## src/rtl/hub_pkg.sv

```systemverilog
// Shared constants and types for the nonce uplink hub.
// Defining NONCE_TAG_EN prefixes every frame with the source slave index byte.
package hub_pkg;

  localparam int NONCE_W = 32;
  localparam int BYTE_W  = 8;
`ifdef NONCE_TAG_EN
  localparam int FRAME_LEN = 5;
`else
  localparam int FRAME_LEN = 4;
`endif
  localparam int FRAME_W = FRAME_LEN * BYTE_W;
  localparam int CNT_W   = 3;

  typedef enum logic [0:0] {
    IDLE = 1'b0,
    SEND = 1'b1
  } state_e;

  // Slave index width; a single slave still gets a 1-bit index.
  function automatic int idx_width(input int n);
    return (n > 1) ? $clog2(n) : 1;
  endfunction

  // (base + off) mod n, for base < n and off <= n.
  function automatic int wrap_inc(input int base, input int off, input int n);
    int sum;
    sum = base + off;
    return (sum >= n) ? sum - n : sum;
  endfunction

endpackage

```

## src/rtl/nonce_uplink_arbiter_rr_pick.sv

```systemverilog
// Combinational round-robin picker: first set request at or above rr_ptr, with wrap.
module rr_pick
  import hub_pkg::*;
#(
  parameter int SLAVES = 2,
  parameter int IDX_W  = idx_width(SLAVES)
) (
  input  logic [SLAVES-1:0] req,
  input  logic [IDX_W-1:0]  rr_ptr,
  output logic              grant_valid,
  output logic [IDX_W-1:0]  grant_idx
);

  logic [2*SLAVES-1:0] dbl_s;
  logic [SLAVES-1:0]   rot_s;

  // Rotating a doubled copy puts rr_ptr at bit 0, so the lowest set bit wins.
  assign dbl_s = {req, req} >> rr_ptr;
  assign rot_s = dbl_s[SLAVES-1:0];

  // Scan from the far end down so the nearest request overrides.
  always_comb begin
    grant_valid = 1'b0;
    grant_idx   = '0;
    for (int k = SLAVES - 1; k >= 0; k--) begin
      grant_valid = grant_valid | rot_s[k];
      grant_idx   = rot_s[k] ? IDX_W'(wrap_inc(int'(rr_ptr), k, SLAVES)) : grant_idx;
    end
  end

endmodule

```

## src/rtl/nonce_uplink_arbiter.sv

```systemverilog
// Buffers one nonce per hashing core and serializes granted nonces LSB-first to the UART TX.
// Build option NONCE_TAG_EN prepends the slave index byte to each frame.
module nonce_uplink_arbiter
  import hub_pkg::*;
#(
  parameter int SLAVES = 2
) (
  input  logic                      hash_clk,
  input  logic                      reset,
  input  logic [SLAVES-1:0]         new_nonces,
  input  logic [SLAVES*NONCE_W-1:0] slave_nonces,
  output logic                      tx_valid,
  output logic [BYTE_W-1:0]         tx_data,
  input  logic                      tx_ready,
  output logic                      busy,
  output logic [BYTE_W-1:0]         drop_count
);

  localparam int IDX_W = idx_width(SLAVES);

  state_e                           state_r, state_nxt_s;
  logic [SLAVES-1:0][NONCE_W-1:0]   nonce_buf_r;
  logic [SLAVES-1:0]                pending_r, pending_nxt_s, grant_oh_s;
  logic [IDX_W-1:0]                 rr_ptr_r, rr_ptr_nxt_s, grant_idx_s;
  logic                             grant_valid_s, grant_s;
  logic [FRAME_W-1:0]               shift_r, shift_nxt_s;
  logic [CNT_W-1:0]                 byte_cnt_r, byte_cnt_nxt_s;
  logic                             tx_valid_r, busy_r;
  logic [BYTE_W-1:0]                drop_count_r, drop_nxt_s;
  logic [9:0]                       drop_acc_s;

  rr_pick #(.SLAVES(SLAVES), .IDX_W(IDX_W)) u_pick (
    .req         (pending_r),
    .rr_ptr      (rr_ptr_r),
    .grant_valid (grant_valid_s),
    .grant_idx   (grant_idx_s)
  );

  assign tx_valid   = tx_valid_r;
  assign tx_data    = shift_r[BYTE_W-1:0];
  assign busy       = busy_r;
  assign drop_count = drop_count_r;

  // Frame FSM: grant in IDLE, shift one byte out per accepted handshake in SEND.
  always_comb begin
    state_nxt_s    = state_r;
    shift_nxt_s    = shift_r;
    byte_cnt_nxt_s = byte_cnt_r;
    rr_ptr_nxt_s   = rr_ptr_r;
    grant_s        = 1'b0;
    case (state_r)
      IDLE: begin
        if (grant_valid_s) begin
          grant_s        = 1'b1;
          state_nxt_s    = SEND;
          byte_cnt_nxt_s = '0;
          rr_ptr_nxt_s   = IDX_W'(wrap_inc(int'(grant_idx_s), 1, SLAVES));
`ifdef NONCE_TAG_EN
          shift_nxt_s    = {nonce_buf_r[grant_idx_s], BYTE_W'(grant_idx_s)};
`else
          shift_nxt_s    = nonce_buf_r[grant_idx_s];
`endif
        end else begin
          state_nxt_s = IDLE;
        end
      end
      SEND: begin
        if (tx_ready) begin
          shift_nxt_s    = shift_r >> BYTE_W;
          byte_cnt_nxt_s = byte_cnt_r + CNT_W'(1);
          if (byte_cnt_r == CNT_W'(FRAME_LEN - 1)) begin
            state_nxt_s = IDLE;
          end else begin
            state_nxt_s = SEND;
          end
        end else begin
          state_nxt_s = SEND;
        end
      end
      default: begin
        state_nxt_s = IDLE;
      end
    endcase
  end

  // Pending flags and drop accounting; a grant on the same edge as an arrival is not a drop.
  always_comb begin
    grant_oh_s    = '0;
    pending_nxt_s = pending_r;
    drop_acc_s    = {2'b00, drop_count_r};
    for (int i = 0; i < SLAVES; i++) begin
      grant_oh_s[i]    = grant_s & (grant_idx_s == IDX_W'(i));
      pending_nxt_s[i] = new_nonces[i] | (pending_r[i] & ~grant_oh_s[i]);
      drop_acc_s       = drop_acc_s + 10'(new_nonces[i] & pending_r[i] & ~grant_oh_s[i]);
    end
    drop_nxt_s = (drop_acc_s > 10'd255) ? 8'd255 : drop_acc_s[7:0];
  end

  // FSM state, shift register and registered handshake outputs.
  always_ff @(posedge hash_clk or posedge reset) begin
    if (reset) begin
      state_r    <= IDLE;
      shift_r    <= '0;
      byte_cnt_r <= '0;
      rr_ptr_r   <= '0;
      tx_valid_r <= 1'b0;
      busy_r     <= 1'b0;
    end else begin
      state_r    <= state_nxt_s;
      shift_r    <= shift_nxt_s;
      byte_cnt_r <= byte_cnt_nxt_s;
      rr_ptr_r   <= rr_ptr_nxt_s;
      tx_valid_r <= (state_nxt_s == SEND);
      busy_r     <= (state_nxt_s == SEND);
    end
  end

  // Per-slave nonce capture, pending flags and the saturating drop counter.
  always_ff @(posedge hash_clk or posedge reset) begin
    if (reset) begin
      nonce_buf_r  <= '0;
      pending_r    <= '0;
      drop_count_r <= '0;
    end else begin
      pending_r    <= pending_nxt_s;
      drop_count_r <= drop_nxt_s;
      for (int i = 0; i < SLAVES; i++) begin
        if (new_nonces[i]) begin
          nonce_buf_r[i] <= slave_nonces[i*NONCE_W +: NONCE_W];
        end else begin
          nonce_buf_r[i] <= nonce_buf_r[i];
        end
      end
    end
  end

endmodule

```

## config.mk

```make
export PLATFORM = asap7
export DESIGN_NAME = nonce_uplink_arbiter
export DESIGN_NICKNAME = d
export VERILOG_FILES = /design/src/rtl/hub_pkg.sv /design/src/rtl/nonce_uplink_arbiter_rr_pick.sv /design/src/rtl/nonce_uplink_arbiter.sv
export SDC_FILE = /design/constraint.sdc
export NUM_CORES = 1
export LEC_CHECK = 0
export BUFFER_PORTS_ARGS = -buffer_cell BUFx4_ASAP7_75t_R
export CORE_ASPECT_RATIO = 0.8
export CORE_UTILIZATION = 45
export CORNER = TC
export CTS_CLUSTER_DIAMETER = 10
export DETAILED_ROUTE_END_ITERATION = 6
export MAX_ROUTING_LAYER = M5
export PLACE_DENSITY_LB_ADDON = 0.15
export SLEW_MARGIN = 20
export SYNTH_ARGS = -nofsm -noshare
export SYNTH_HDL_FRONTEND = slang
export SYNTH_HIERARCHICAL = 1
export SYNTH_MINIMUM_KEEP_SIZE = 0
export SYNTH_SLANG_ARGS = --single-unit
```

## constraint.sdc

```tcl
# times in ps, capacitances in fF
create_clock -name hash_clk -period 500 [get_ports hash_clk]
set_input_delay 75 -clock hash_clk [delete_from_list [all_inputs] [get_ports hash_clk]]
set_output_delay 75 -clock hash_clk [all_outputs]
set_load 5 [all_outputs]
```

== Yosys cells after proc, flatten, opt, wreduce, memory -nomap -nowiden ==
Index checks and enable logic that the tools add are counted.

* Bits of input ports: 69
* Logic and storage cells: 63
* Register bits: 111
* Output and inout port bits: 18

* Shifts and indexed selects: 1
* $lt $le $gt $ge: 5
* Reduce and logical (&&, ||, !) cells: 2
* Bitwise gates (word level): 17
* $add $sub $neg: 8
* Muxes and demuxes: 19
* Eq/ne operators: 3

{| class="wikitable"
|+ Operators by type and width
! cell !! count
|-
| two-way mux 32 bit || 4
|-
| case mux 32 bit (2 select lines) || 1
|-
| bitwise AND 1 x 10 -> 10 bit || 2
|-
| inverter 1 -> 10 bit || 2
|-
| adder 10 bit || 1
|-
| adder 8 x 10 -> 10 bit || 1
|-
| > comparator 10 x 8 -> 1 bit, second input constant || 1
|-
| two-way mux 1 bit || 9
|-
| two-way mux 8 bit || 1
|-
| bitwise AND 1 bit || 6
|-
| two-way mux 3 bit || 2
|-
| case mux 3 bit (2 select lines) || 1
|-
| adder 1 x 1 -> 2 bit, second input constant || 2
|-
| >= comparator 2 bit, second input constant || 2
|-
| inequality test 2 bit, second input constant || 2
|-
| inverter 1 bit || 4
|-
| AND reduction 2 bit || 2
|-
| right shift 4 x 1 -> 2 bit || 1
|-
| adder 3 x 1 -> 3 bit, second input constant || 1
|-
| == test 3 x 2 -> 1 bit, second input constant || 1
|-
| OR 1 bit || 3
|-
| subtractor 1 bit, second input constant || 3
|-
| >= comparator 1 x 2 -> 1 bit, second input constant || 1
|-
| less-than comparator 1 x 2 -> 1 bit, second input constant || 1
|-
| case mux 1 bit (2 select lines) || 1
|}

== Logic depth before layout (Yosys ltp) ==
Gate-level depths: netlist (run 1).

* Word-level depth: 13
* Mapped depth: 12
* Gate-level depth less buffers: 10

== Cells and area by module ==
The synthesis (run 1) kept the hierarchy.

{| class="wikitable"
|+ By module, submodules not included
! module !! seq. area each (um2) !! instances !! area each (um2) !! cells each
|-
| nonce_uplink_arbiter || 42.078 || 1 || 77.711 || 480
|-
| rr_pick || 0.000 || 1 || 0.262 || 3
|}

== Least setup slack after synthesis (run 1) ==
No wires, ideal clock.

* Kind: flip-flop to flip-flop
* From: reg pending_r[1]
* To: reg drop_count_r[5] (netlist: drop_count[5])
* Required time: 471.8 ps
* Stages on the path, launching flop included: 12
* Buffers on the path: 2
* Period minus slack after synthesis: 370.6 ps
* Setup slack: 129.4 ps
* Arrival: 342.4 ps
* Path through: DFFASRHQNx1 -> INVx1 -> OA21x2 -> BUFx3 -> BUFx6f -> AND3x1 -> NOR2x1 -> AND2x2 -> FAx1 -> OR3x1 -> NOR2x1 -> AOI22x1

* Cells in the longest elaborated chain, start to end: 11
* Elaborated cells on any way between the ends: 18
* Those cells by class: add/sub (2); order compare (1); shift (1); mux (5); bitwise (9)

{| class="wikitable"
|+ Ends and longest elaborated chain
! element !! line !! text
|-
| start, declared || nonce_uplink_arbiter.sv:23 || <nowiki>logic [SLAVES-1:0] pending_r, pending_nxt_s, grant_oh_s;</nowiki>
|-
| start signal, assigned || nonce_uplink_arbiter.sv:125 || <nowiki>pending_r <= pending_nxt_s;</nowiki>
|-
| right shift 4 x 1 -> 2 bit * || nonce_uplink_arbiter_rr_pick.sv:18 || <nowiki>assign dbl_s = {req, req} >> rr_ptr;</nowiki>
|-
| two-way mux 1 bit || nonce_uplink_arbiter_rr_pick.sv:27 || <nowiki>grant_idx = rot_s[k] ? IDX_W'(wrap_inc(int'(rr_ptr), k, SLAVES)) : grant_idx;</nowiki>
|-
| two-way mux 1 bit * || nonce_uplink_arbiter_rr_pick.sv:27 ||
|-
| named net grant_idx_s || nonce_uplink_arbiter.sv:24 || <nowiki>logic [IDX_W-1:0] rr_ptr_r, rr_ptr_nxt_s, grant_idx_s;</nowiki>
|-
| inverter 1 bit || nonce_uplink_arbiter.sv:92 || <nowiki>grant_oh_s[i] = grant_s & (grant_idx_s == IDX_W'(i));</nowiki>
|-
| bitwise AND 1 bit || nonce_uplink_arbiter.sv:92 ||
|-
| inverter 1 -> 10 bit || nonce_uplink_arbiter.sv:94 || <nowiki>drop_acc_s = drop_acc_s + 10'(new_nonces[i] & pending_r[i] & ~grant_oh_s[i]);</nowiki>
|-
| bitwise AND 1 x 10 -> 10 bit || nonce_uplink_arbiter.sv:94 ||
|-
| adder 8 x 10 -> 10 bit || nonce_uplink_arbiter.sv:94 ||
|-
| adder 10 bit * || nonce_uplink_arbiter.sv:94 ||
|-
| > comparator 10 x 8 -> 1 bit || nonce_uplink_arbiter.sv:96 || <nowiki>drop_nxt_s = (drop_acc_s > 10'd255) ? 8'd255 : drop_acc_s[7:0];</nowiki>
|-
| two-way mux 8 bit * || nonce_uplink_arbiter.sv:96 ||
|-
| named net drop_nxt_s[5] || nonce_uplink_arbiter.sv:29 || <nowiki>logic [BYTE_W-1:0] drop_count_r, drop_nxt_s;</nowiki>
|-
| end signal, assigned || nonce_uplink_arbiter.sv:126 || <nowiki>drop_count_r <= drop_nxt_s;</nowiki>
|-
| end, declared || nonce_uplink_arbiter.sv:29 ||
|}

Mark *: on every way through the listed nets, which the timed path passes. The rest lies on a longest branch.
A chain may end at the register's enable or synchronous reset.

== Final worst setup path (run 1) ==
* From: reg rr_ptr_r
* To: reg drop_count_r[4] (netlist: drop_count[4])

* Cells in the longest elaborated chain, start to end: 13
* Elaborated cells on any way between the ends: 24
* Those cells by class: add/sub (5); order compare (3); shift (1); mux (7); bitwise (8)

{| class="wikitable"
|+ Ends and longest elaborated chain
! element !! line !! text
|-
| start, declared || nonce_uplink_arbiter.sv:24 ||
|-
| start signal, assigned || nonce_uplink_arbiter.sv:112 || <nowiki>rr_ptr_r <= rr_ptr_nxt_s;</nowiki>
|-
| adder 1 x 1 -> 2 bit || hub_pkg.sv:28 || <nowiki>sum = base + off;</nowiki>
|-
| >= comparator 2 bit or subtractor 1 bit (tied branches) || hub_pkg.sv:29 || <nowiki>return (sum >= n) ? sum - n : sum;</nowiki>
|-
| two-way mux 1 bit || hub_pkg.sv:29 ||
|-
| two-way mux 1 bit || nonce_uplink_arbiter_rr_pick.sv:27 ||
|-
| two-way mux 1 bit * || nonce_uplink_arbiter_rr_pick.sv:27 ||
|-
| named net grant_idx_s || nonce_uplink_arbiter.sv:24 ||
|-
| inverter 1 bit || nonce_uplink_arbiter.sv:92 ||
|-
| bitwise AND 1 bit || nonce_uplink_arbiter.sv:92 ||
|-
| inverter 1 -> 10 bit || nonce_uplink_arbiter.sv:94 ||
|-
| bitwise AND 1 x 10 -> 10 bit || nonce_uplink_arbiter.sv:94 ||
|-
| adder 8 x 10 -> 10 bit || nonce_uplink_arbiter.sv:94 ||
|-
| adder 10 bit * || nonce_uplink_arbiter.sv:94 ||
|-
| > comparator 10 x 8 -> 1 bit || nonce_uplink_arbiter.sv:96 ||
|-
| two-way mux 8 bit * || nonce_uplink_arbiter.sv:96 ||
|-
| named net drop_nxt_s[4] || nonce_uplink_arbiter.sv:29 ||
|}

Marked as above.

==> results of run 1 <==
worst paths after layout:
kind                                       start         endpoint  slack, ps  cells after the start
worst max-delay path                    rr_ptr_r    drop_count[4]        114                      9
worst min-delay path            slave_nonces[49]  nonce_buf_r[49]         30                      2
worst max register to register          rr_ptr_r    drop_count[4]        114                      9
worst min register to register          rr_ptr_r         rr_ptr_r         57                      1
max in group asynchronous                  reset  nonce_buf_r[32]        346                      3
min in group asynchronous                  reset  nonce_buf_r[59]         34                      2
cells in the mapped netlist, types with 2 or more instances:
master       instances
BUFx6f               5
AO21x1              27
AOI221x1            24
OR2x2                4
AOI21x1              2
BUFx2               28
XNOR2x2              2
OA21x2              68
NOR2x1               4
OR4x1                2
DFFASRHQNx1        111
INVx1               32
OR3x1                4
BUFx3                5
INVx2                5
AND3x1              26
AND2x2              28
NAND2x1             84
AO32x1               6
AO32x2               6
worst max-delay path: stages (launching register included):
cell	delay, ps
DFFASRHQNx1	69
INVx1	14
OA21x2	25
BUFx3	49
OA21x2	40
AND2x2	22
FAx1	31
OR3x1	51
NOR2x1	32
AO32x1	30
report_power, final:
part	leakage, nW	internal, mW	total [mW]	switching [mW]
registers	20.3	0.328	0.381	0.0532
logic	35.9	0.162	0.356	0.193
clock network	2.58	0.0691	0.156	0.0869
total	58.8	0.559	0.893	0.333
layout make-up:
class	count	area [µm²]
Clock inverter	2	0.219
Sequential cell	111	42.1
Timing Repair Buffer	90	9.19
Clock buffer	14	1.78
Fill cell	909	77.6
Inverter	37	1.72
Multi-Input combinational cell	294	30.6
Tie cell	111	4.86
Tap cell	86	2.51
kinds of logic after synthesis:
group,after synthesis
and+or+nand+nor,155
xor gates and xnor gates,2
adders and majority gates,1
other,1
AOI/OAI and AO/OA,136
DFF,111
buffers and inverters,77
routing by layer:
layer	wire length [µm]	vias to the layer above	part of all wire, %
M1	-	1851	-
M2	627	2813	44
M3	650	266	45
M4	110	50	7.7
M5	40	0	2.8
M6	0	0	0
M7	0	-	0
registers in the layout (all words and copies together) (netlist names):
name / cells
drop_count: 8
rr_ptr_r: 1
shift_r: 32
busy: 1
byte_cnt_r: 3
nonce_buf_r: 64
pending_r: 2
==> flow_summary.yaml, run 1 <==
timing:
  fmax_mhz: 2590
  fin_tns_setup_ps: 0
  min_period_over_period_pct: 77.1
  fin_skew_ps: 5.40
  setup_viol: 0
  whs_ps: 29.8
  hold_violations: 0
  worst_pin_slew_ps: 233
  drv_slew: 0
  period_minus_slack_ps: 386
  fin_ws_ps: 114
  grt_setup_unrepaired: "false"
  max_slew_margin_pct: 27.3
clock_network:
  cts_tree: "built"
  hold_buffers: 0
  clk_pin_slew_ps: 33
  cts_resized: 0
  cts-buffers-inserted: 9
  cts.htree.levels: 3
  clock-sinks: 111
  cts_setup_buffers: 0
  cts_root_buffer: "BUFx4"
  insertion_delay_ps: 69
  cts_buffer_depth: 2
die:
  start_util_pct: 45.7
  fp.dieW_um: 16.7
  core_area_um2: 171
  die_h_um: 13.8
  row_count: 43
  die_area_um2: 230
  ios: 87
power:
  p_per_area_nw_per_um2: 9610
  vdd_drop_max_mv: 4.48
  fin_total_pwr_mw: 0.893
  p_leak_nw: 58.8
place:
  pre_cts_ws_ps: 117
  placed_area_um2: 90.9
  dp.cells: 729
  hpwl_mm: 1.01
  place_congestion: 0.626
  port_buffers: 86
setup_path:
  worstPathRequired_ps: 550
  cp_max_fo: 34
  critical_path_class: "reg2reg"
  cp.arrival_ps: 436
  crit_path_start_kind: "flop"
  end_kind: "flop"
global_routing:
  grt_util_all_layers_pct: 10.2
  grt_pass1_vias: 4774
  grt_start_max_net_pins: 70
  grt_pass1_wl_mm: 2.35
  gr-max-usage-layer: "M2"
  grt_use_m2_pct: 19.8
  m4_usage_pct: 2.58
  grt.m3_usage_pct: 14.1
  grt_overflow: 0
final_layout:
  stdcell_count: 745
  final_util_pct: 54.5
  antenna_cells: 0
  fin_nets: 724
  drive_gt1_share_pct: 33.8
  area_growth_pct: 19.2
  final_cell_area_um2: 92.9
  final_cell_mix: "111 x DFFASRHQNx1, 111 x TIEHIx1, 95 x BUFx4, 84 x NAND2x1, 68 x OA21x2"
drt:
  wl_per_cell_um: 1.92
  drc_errors: 0
  first_iter_violations: 115
  avgViaCountPerCell: 6.68
  vias: 4980
  drt_first_pass_iters: 3
  drt_wl_total_mm: 1.43
  ant_nets: 0
flow_run:
  cap_violations: 0
synthesis:
  ys.flop_type: "DFFASRHQNx1"
  ys_types: 30
  synthAdderAreaFrac_pct: 0.262
  synth_comb_area_leader: "compound AO/OA/AOI/OAI gates"
  yosys_warnings: 33
  synthSimpleGateAreaFrac_pct: 17.6
  ys_top_cells_by_area: "DFFASRHQNx1 54%, NAND2x1 9.4%, OA21x2 8.9%"
  yosysTopAreaCellShare_pct: 54.0
  syn_area_um2: 78.0
  synth_compound_area_share_pct: 21.0
  synthXorXnorAreaFrac_pct: 0.411
  async_flop_share_pct: 100
  ys_ff_latch: 111
  yosysTopAreaCell: "DFFASRHQNx1"
  syn_avg_cell_area_um2: 0.161
  ys_seq_area_share_pct: 54.0
  synthCells: 483
worst_hold_path:
  hold_class: "in2reg"
outcome:
  outcome: "complete, no violations"
(Power assumes the default switching activity.)
==> run 2: changes to the inputs <==
Clock period 500 ps to 370 ps, I/O delays scaled along.
==> run 2 against run 1 <==
Combinational power grew 40%. Final cell count up 0.94%. Flip-flop and latch count did not move. Clock-buffer cell count shrank 2. Core utilization up 0.25 points. Critical path depth did not move. Via count up 1.6%. Largest power group unchanged.
==> flow_summary.yaml, run 2 (synthesis gave the netlist of run 1 again) <==
final_layout:
  final_cell_mix: "111 x DFFASRHQNx1, 111 x TIEHIx1, 95 x BUFx4, 84 x NAND2x1, 68 x OA21x2"
  area_growth_pct: 19.7
  antenna_cells: 0
  largest_register_ff_count: 64
  fill_cells: 852
  largest_register: "nonce_buf_r"
  drive_gt1_share_pct: 34.5
  fin_nets: 731
drt:
  drt_first_pass_iters: 3
  first_iter_violations: 161
  drt_wl_total_mm: 1.45
  avgViaCountPerCell: 6.73
  ant_nets: 0
  wl_per_cell_um: 1.93
  vias: 5058
  drc_errors: 0
timing:
  fin_tns_setup_ps: 0
  min_period_over_period_pct: 95.6
  worst_pin_slew_ps: 148
  setup_viol: 0
  fin_skew_ps: 5.22
  hold_violations: 0
  max_slew_margin_pct: 53.6
  drv_slew: 0
  fmax_mhz: 2830
  period_minus_slack_ps: 354
  whs_ps: 9.62
  grt_setup_unrepaired: "false"
setup_path:
  worstPathRequired_ps: 433
  crit_buf_inv: 1
  crit_family: "simple AND/OR/NAND/NOR gates"
  cp_slowest_stage_delay_ps: 68
  reg2regPathDepth: 9
  end_kind: "flop"
  path_cells: "INVx1, OR2x4, AND3x1, NOR2x1, AND2x2, FAx1, OR3x1, NOR2x1, AO32x1"
  cp.arrival_ps: 417
  crit_path_start_kind: "flop"
  cp_max_fo: 6
  cp_slowest_cell: "DFFASRHQNx1"
  critical_path_class: "reg2reg"
  cpMostUsedCell: "NOR2x1"
  critical_path_depth: 9
global_routing:
  grt_util_all_layers_pct: 10.3
  grt_overflow: 0
  grt_start_max_net_pins: 50
  grt_pass1_wl_mm: 2.38
  grt_pass1_vias: 4715
clock_network:
  hold_buffers: 0
  cts.htree.levels: 3
  clk_pin_slew_ps: 33
  cts_buffer_depth: 2
  cts-buffers-inserted: 9
  clock-sinks: 111
  cts_resized: 0
  cts_root_buffer: "BUFx4"
  cts_setup_buffers: 0
  insertion_delay_ps: 69
  cts_tree: "built"
power:
  vdd_drop_max_mv: 5.99
  p_per_area_nw_per_um2: 12800
  p_leak_nw: 59.2
place:
  place_congestion: 0.639
  hpwl_mm: 1.05
  port_buffers: 86
die:
  fp.dieW_um: 16.7
  die_area_um2: 230
  ios: 87
  die_h_um: 13.8
  core_area_um2: 171
  start_util_pct: 45.7
  row_count: 43
outcome:
  outcome: "complete, no violations"
worst_hold_path:
  hold_class: "in2reg"
  min_path_cells: 2
flow_run:
  cap_violations: 0
==> run 2: power by group <==
part           internal (mW)  switching [mW]  leakage [nW]
sequential             0.443          0.0704          20.3
clock                 0.0703           0.116          2.03
combinational          0.228           0.270          36.9
total                  0.741           0.457          59.2
==> run 2: per-layer routing <==
metal / vias to the layer above / routed length [µm] / GRT usage [%]
M7: - / 0 / -
M6: 0 / 0 / -
M5: 0 / 44 / 2.23
M4: 55 / 110 / 2.59
M3: 282 / 675 / 14.4
M2: 2856 / 620 / 20.1
M1: 1865 / - / -
==> run 2: worst paths after layout <==
check / from / slack (ps) / endpoint
max: pending_r[1] / 16 / drop_count[2]
min: slave_nonces[46] / 10 / nonce_buf_r[46]
max reg2reg: pending_r[1] / 16 / drop_count[2]
min reg2reg: rr_ptr_r / 57 / rr_ptr_r
max in group asynchronous: reset / 239 / shift_r[23]
min in group asynchronous: reset / 13 / nonce_buf_r[59]
==> run 2: layout make-up <==
cell class	count	area, µm²	area share (%)
Sequential cell	111	42.1	45.1
Multi-Input combinational cell	294	30.6	32.8
Timing Repair Buffer	97	9.91	10.6
Tie cell	111	4.86	5.20
Tap cell	86	2.51	2.69
Inverter	37	1.72	1.84
Clock buffer	12	1.34	1.44
Clock inverter	4	0.350	0.375
==> run 2: stage by stage <==
stage          area (µm²)  setup slack, ps  util, %  cells  total power [mW]
4_1_cts              93.3             19.4     54.7    752              1.20
6_report             93.3             16.4     54.7    752              1.20
5_1_grt              93.3             4.85     54.7    752              1.24
2_1_floorplan        82.8             1.25        -    593             0.939
3_3_place_gp         91.6             30.9     53.7    736              1.02
3_5_place_dp         91.6             24.0     53.7    736              1.02
